### src/rtl/bus_dir_pkg.sv
// bus_dir_pkg -- shared types and constants for the bus direction controller.
// Holds the FSM state encoding, the default TURN / LEN_W values and the
// transceiver direction encodings used by bus_dir_ctrl and its counter.
package bus_dir_pkg;

   typedef enum logic [1:0] {
      ST_IDLE    = 2'd0,
      ST_SETUP   = 2'd1,
      ST_XFER    = 2'd2,
      ST_RELEASE = 2'd3
   } state_t;

   localparam int TURN_DEF  = 2;
   localparam int LEN_W_DEF = 4;

   // Transceiver DIR pin encoding.
   localparam logic DIR_AB = 1'b1;
   localparam logic DIR_BA = 1'b0;

   // The shared counter must hold both TURN-1 (at most 6, three bits) and a
   // full beat length, so it is as wide as whichever needs more bits.
   function automatic int cnt_width(input int len_w);
      return (len_w > 3) ? len_w : 3;
   endfunction

endpackage

### src/rtl/dir_ctrl_cnt.sv
// dir_ctrl_cnt -- loadable down-counter with zero flag.
// A single instance times both the turnaround (SETUP) interval and the
// beat (XFER) interval of bus_dir_ctrl. Load wins over decrement, and the
// count saturates at zero rather than wrapping.
module dir_ctrl_cnt
   import bus_dir_pkg::*;
#(
   parameter int W = 4
) (
   input  logic         clk,
   input  logic         rst,
   input  logic         load,
   input  logic [W-1:0] load_val,
   input  logic         dec,
   output logic         zero
);

   logic [W-1:0] cnt;

   // Counter register: load a new interval, otherwise count down to zero.
   always_ff @(posedge clk or posedge rst) begin
      if (rst) begin
         cnt <= '0;
      end else if (load) begin
         cnt <= load_val;
      end else if (dec && (cnt != '0)) begin
         cnt <= cnt - W'(1);
      end
   end

   assign zero = (cnt == '0);

endmodule

### src/rtl/bus_dir_ctrl.sv
// bus_dir_ctrl -- direction / enable sequencer for a bidirectional bus
// transceiver (active-low enable g, direction dir).
// A granted transfer runs IDLE -> SETUP -> XFER -> RELEASE. SETUP keeps the
// transceiver isolated for TURN cycles when the direction flips (1 cycle
// otherwise), XFER enables it for len+1 beats, RELEASE isolates it again
// and pulses done.
// Optional build macro: FAIR_ARB_EN -- when defined, simultaneous requests
// alternate against the last served direction instead of favouring A->B.
module bus_dir_ctrl
   import bus_dir_pkg::*;
#(
   parameter int TURN  = TURN_DEF,
   parameter int LEN_W = LEN_W_DEF
) (
   input  logic             clk,
   input  logic             rst,
   input  logic             req_ab,
   input  logic             req_ba,
   input  logic [LEN_W-1:0] len,
   output logic             g,
   output logic             dir,
   output logic             beat,
   output logic             done,
   output logic             busy
);

   localparam int CNT_W = cnt_width(LEN_W);

   state_t             state;
   state_t             state_nxt;
   // dir_q is updated only at grant, so it also serves as the
   // last-served direction for the fair arbiter.
   logic               dir_q;
   logic [LEN_W-1:0]   len_q;
   logic               req_any;
   logic               grant;
   logic               grant_dir;
   logic [CNT_W-1:0]   turn_val;
   logic               cnt_load;
   logic               cnt_dec;
   logic [CNT_W-1:0]   cnt_val;
   logic               cnt_zero;

   dir_ctrl_cnt #(
      .W (CNT_W)
   ) u_cnt (
      .clk      (clk),
      .rst      (rst),
      .load     (cnt_load),
      .load_val (cnt_val),
      .dec      (cnt_dec),
      .zero     (cnt_zero)
   );

   // Arbitration: pick the direction to grant and its SETUP length.
   always_comb begin
      req_any = req_ab | req_ba;
`ifdef FAIR_ARB_EN
      if (req_ab && req_ba) begin
         grant_dir = ~dir_q;
      end else begin
         grant_dir = req_ab ? DIR_AB : DIR_BA;
      end
`else
      grant_dir = req_ab ? DIR_AB : DIR_BA;
`endif
      // Counter runs from turn_val down to zero, so SETUP lasts turn_val+1.
      turn_val = (grant_dir != dir_q) ? CNT_W'(TURN - 1) : '0;
   end

   // State register.
   // NOTE: sequential state uses non-blocking assignments so every flop
   // samples pre-edge values regardless of process evaluation order.
   always_ff @(posedge clk or posedge rst) begin
      if (rst) begin
         state <= ST_IDLE;
      end else begin
         state <= state_nxt;
      end
   end

   // Next-state logic and counter control.
   // NOTE: every output of this block gets a default first, so no path
   // through the case statement can leave a latch behind.
   always_comb begin
      state_nxt = state;
      grant     = 1'b0;
      cnt_load  = 1'b0;
      cnt_dec   = 1'b0;
      cnt_val   = turn_val;
      unique case (state)
         ST_IDLE: begin
            if (req_any) begin
               grant     = 1'b1;
               cnt_load  = 1'b1;
               state_nxt = ST_SETUP;
            end
         end
         ST_SETUP: begin
            if (cnt_zero) begin
               cnt_load  = 1'b1;
               cnt_val   = CNT_W'(len_q);
               state_nxt = ST_XFER;
            end else begin
               cnt_dec = 1'b1;
            end
         end
         ST_XFER: begin
            if (cnt_zero) begin
               state_nxt = ST_RELEASE;
            end else begin
               cnt_dec = 1'b1;
            end
         end
         ST_RELEASE: begin
            // A request still held at the end of a transfer goes straight
            // into the next SETUP, so the transceiver is isolated for only
            // RELEASE plus SETUP between back-to-back transfers.
            if (req_any) begin
               grant     = 1'b1;
               cnt_load  = 1'b1;
               state_nxt = ST_SETUP;
            end else begin
               state_nxt = ST_IDLE;
            end
         end
         default: state_nxt = ST_IDLE;
      endcase
   end

   // Grant-time capture of direction and beat length.
   always_ff @(posedge clk or posedge rst) begin
      if (rst) begin
         dir_q <= DIR_BA;
         len_q <= '0;
      end else if (grant) begin
         dir_q <= grant_dir;
         len_q <= len;
      end
   end

   // Output decode: purely from state so reset forces them immediately.
   always_comb begin
      g    = 1'b1;
      beat = 1'b0;
      done = 1'b0;
      busy = 1'b1;
      unique case (state)
         ST_IDLE:    busy = 1'b0;
         ST_SETUP:   g    = 1'b1;
         ST_XFER: begin
            g    = 1'b0;
            beat = 1'b1;
         end
         ST_RELEASE: done = 1'b1;
         default:    busy = 1'b0;
      endcase
   end

   assign dir = dir_q;

endmodule

### config.mk
export PLATFORM = ihp-sg13g2
export DESIGN_NAME = bus_dir_ctrl
export DESIGN_NICKNAME = d
export VERILOG_FILES = /design/src/rtl/bus_dir_pkg.sv /design/src/rtl/dir_ctrl_cnt.sv /design/src/rtl/bus_dir_ctrl.sv
export SDC_FILE = /design/constraint.sdc
export NUM_CORES = 1
export LEC_CHECK = 0
export BUFFER_PORTS_ARGS = -buffer_cell sg13g2_buf_2
export CAP_MARGIN = 30
export CORE_AREA = 18 18 81 84
export CTS_BUF_LIST = sg13g2_buf_2
export CTS_CLUSTER_SIZE = 7
export DETAILED_ROUTE_END_ITERATION = 8
export DIE_AREA = 0 0 99 102
export PLACE_DENSITY = 0.41
export SLEW_MARGIN = 20
export SYNTH_ARGS = -nofsm -noshare
export SYNTH_HDL_FRONTEND = slang
export SYNTH_SLANG_ARGS = --single-unit
### constraint.sdc
create_clock -name clk -period 1.2 [get_ports clk]
set_input_delay 0.24 -clock clk [delete_from_list [all_inputs] [get_ports clk]]
set_output_delay 0.24 -clock clk [all_outputs]
set_load 0.02 [all_outputs]
==> impl_metrics.yaml <==
run_status:
  outcome: "complete, no violations"
layout:
  nNetsFinal: 84
  drive_gt1_frac: 0.240
  area_growth_pct: 15.0
  nFillCells: 283
  antenna_cells: 0
worst_setup_path:
  critPathMaxStageDelay_ns: 0.24
  cpMostUsedCell: "nand3_1"
  critPathTopFamily: "simple AND/OR/NAND/NOR gates"
  crit_slowest_cell: "dfrbpq_1"
  path_max_fanout: 6
  cp.arrival_ns: 1.06
  cp-start-kind: "register"
  critical_path_class: "register to register"
  cp-end-kind: "register"
  cp_num_buf_inv: 1
  cp.required_ns: 1.25
  path_cells: "xnor2_1 > buf_1 > nor4_1 > nand3_1 > nand3_1"
synthesis:
  muxShareOfSynthArea: 0.0721
  seq_area_frac_synth: 0.535
  synth_compound_area_frac: 0.0828
  synth_xor_area_frac: 0.0144
  ys_types: 22
  synth.avg_cell_area_um2: 17.7
  synth-seq-cells: 11
  synth_comb_area_leader: "simple AND/OR/NAND/NOR gates"
  synth-main-ff-cell: "dfrbpq_1"
  synthSimpleGateAreaFrac: 0.254
  synthCells: 57
  synthesis.nets: 65
  syn-cell-area_um2: 1010
  yosysWarnings: 1
pwr:
  vdd_drop_max_v: 0.00307
  pwr-share-clk: 0.088
  p_per_area_nw_per_um2: 1290
  leakagePower_nw: 181
  switching_share: 0.300
  p_comb_frac: 0.361
  intPower_mw: 1.04
  design_power_total_mw: 1.49
  power_switching_uw: 448
  p_seq_frac: 0.551
clock_tree:
  clk_pin_slew_ns: 0.07
  ctsResizeCount: 0
  cts_num_sinks: 11
  hold_buffers: 0
  cts_tree: "built"
  clock-root-buffer: "buf_2"
  numCtsBuffers: 3
  htree_levels: 1
  cts_setup_buffers: 0
  clk-insertion-delay-late_ns: 0.17
  cts_buffer_depth: 2
floorplanning:
  coreArea_um2: 4010
  die_h_um: 102
  num_io_pins: 13
  start_util: 0.251
  dieArea_um2: 10100
  taps: 0
  row_count: 17
  die_w_um: 99
timing:
  post-route-period-util: 0.842
  finalSetupTns_ns: 0
  setup_viol: 0
  hold_ws_ns: 0.260
  max_slew.worst_pin.slew_ns: 0.207
  rsz0062_at_grt: "no"
  min_period_ns: 1.01
  finClkSkew_ns: 0.00393
  maxSlewHeadroom: 0.917
  hold_viol: 0
  fmax_ghz: 0.989
  slew_viol_final: 0
  drv_fanout: 0
job:
  drv_cap: 0
routing:
  first_iter_violations: 29
  drc_errors: 0
  wl_per_cell_um: 22.7
  ant_nets: 0
  vias: 442
  dr.pass1.iters: 2
  viasPerCell: 5.89
  postRouteWirelength_mm: 1.70
grt:
  grt_pass1_vias: 481
  grt_pass1_wl_mm: 2.69
  grt_start_max_net_pins: 8
  antenna_found_initial: 0
  grt_overflow_total: 0
  grt_usage: 0.0256
place:
  io_buffers: 12
  gp_congestion: 0.484
  detailed_place_hpwl_mm: 1.35
min_path:
  hp-class: "input port to register"
path summary, 6_finish.rpt:
kind | slack [ns] | depth (start not counted) | to | start
max | 0.19 | 5 | u_cnt.cnt[2] | state[1]
min | 0.26 | 2 | len_q[1] | len[1]
max reg2reg | 0.19 | 5 | u_cnt.cnt[2] | state[1]
min reg2reg | 0.30 | 2 | u_cnt.cnt[3] | len_q[3]
max in group asynchronous | 0.62 | 3 | state[0] | rst
min in group asynchronous | 0.42 | 2 | u_cnt.cnt[0] | rst
synth_stat cells (2+ instances only):
library cell  instances  area share
nand2b_1              2       0.018
nor2_1                3       0.022
nand3_1               3       0.027
nand2_1               6       0.043
nor3_1                2       0.018
o21ai_1               4       0.036
nor2b_1               2       0.018
dfrbpq_1             11        0.54
or2_1                 2       0.018
a22oi_1               3       0.032
inv_1                 5       0.027
mux2_1                4       0.072
power groups by stage:
stage	logic (mW)	clock network, mW	registers, mW
floorplan	0.414	0	0.817
detailed placement	0.546	0	0.833
global placement	0.546	0	0.836
CTS	0.548	0.135	0.824
finish	0.538	0.132	0.821
global route	0.612	0.146	0.840
through the flow:
stage	area [µm²]	setup slack, ns	instances	util
floorplan	1010	0.350	57	-
global placement	1120	0.203	71	0.281
detailed placement	1120	0.208	71	0.281
CTS	1160	0.177	75	0.289
global route	1160	0.0676	75	0.289
finish	1160	0.189	75	0.289
layout make-up:
class | instances | area (µm²) | share of cell area
Multi-Input combinational cell | 40 | 426 | 0.368
Sequential cell | 11 | 539 | 0.466
Clock inverter | 1 | 5.44 | 0.00470
Timing Repair Buffer | 15 | 132 | 0.114
Clock buffer | 3 | 27.2 | 0.0235
Inverter | 5 | 27.2 | 0.0235
logic make-up (layout without fill, tap and decap cells):
family          Yosys count  in the layout
xor+xnor                  1              1
buf+inv                   6             24
mux                       4              4
flops                    11             11
simple gates             27             27
compound gates            8              8
metal layers:
layer	global-route usage	wire length [µm]	vias up	share of wire
Metal5	0	0	-	0
Metal4	0	10	0	0.0059
Metal3	0.0450	833	2	0.49
Metal2	0.0583	860	199	0.50
Metal1	-	-	241	-
registers in the layout (all words and copies together), names as in the netlist:
name       flops
dir            1
len_q          4
state          2
u_cnt.cnt      4
cells in the final DEF, fill, tap and decap left out:
cell type   n
nand2b_2    1
nor2_1      3
nand3_1     3
dfrbpq_1   11
nor2b_1     2
nand3b_1    1
nand2b_1    2
or2_1       2
and2_1      1
inv_1       6
nor4_1      1
nor3_1      2
a22oi_1     3
nand2_1     6
or4_1       1
xnor2_1     1
nor3_2      1
buf_1       2
a221oi_1    1
or3_1       1
buf_2      16
o21ai_1     4
mux2_1      4
Power figures use the tool's default switching activity.
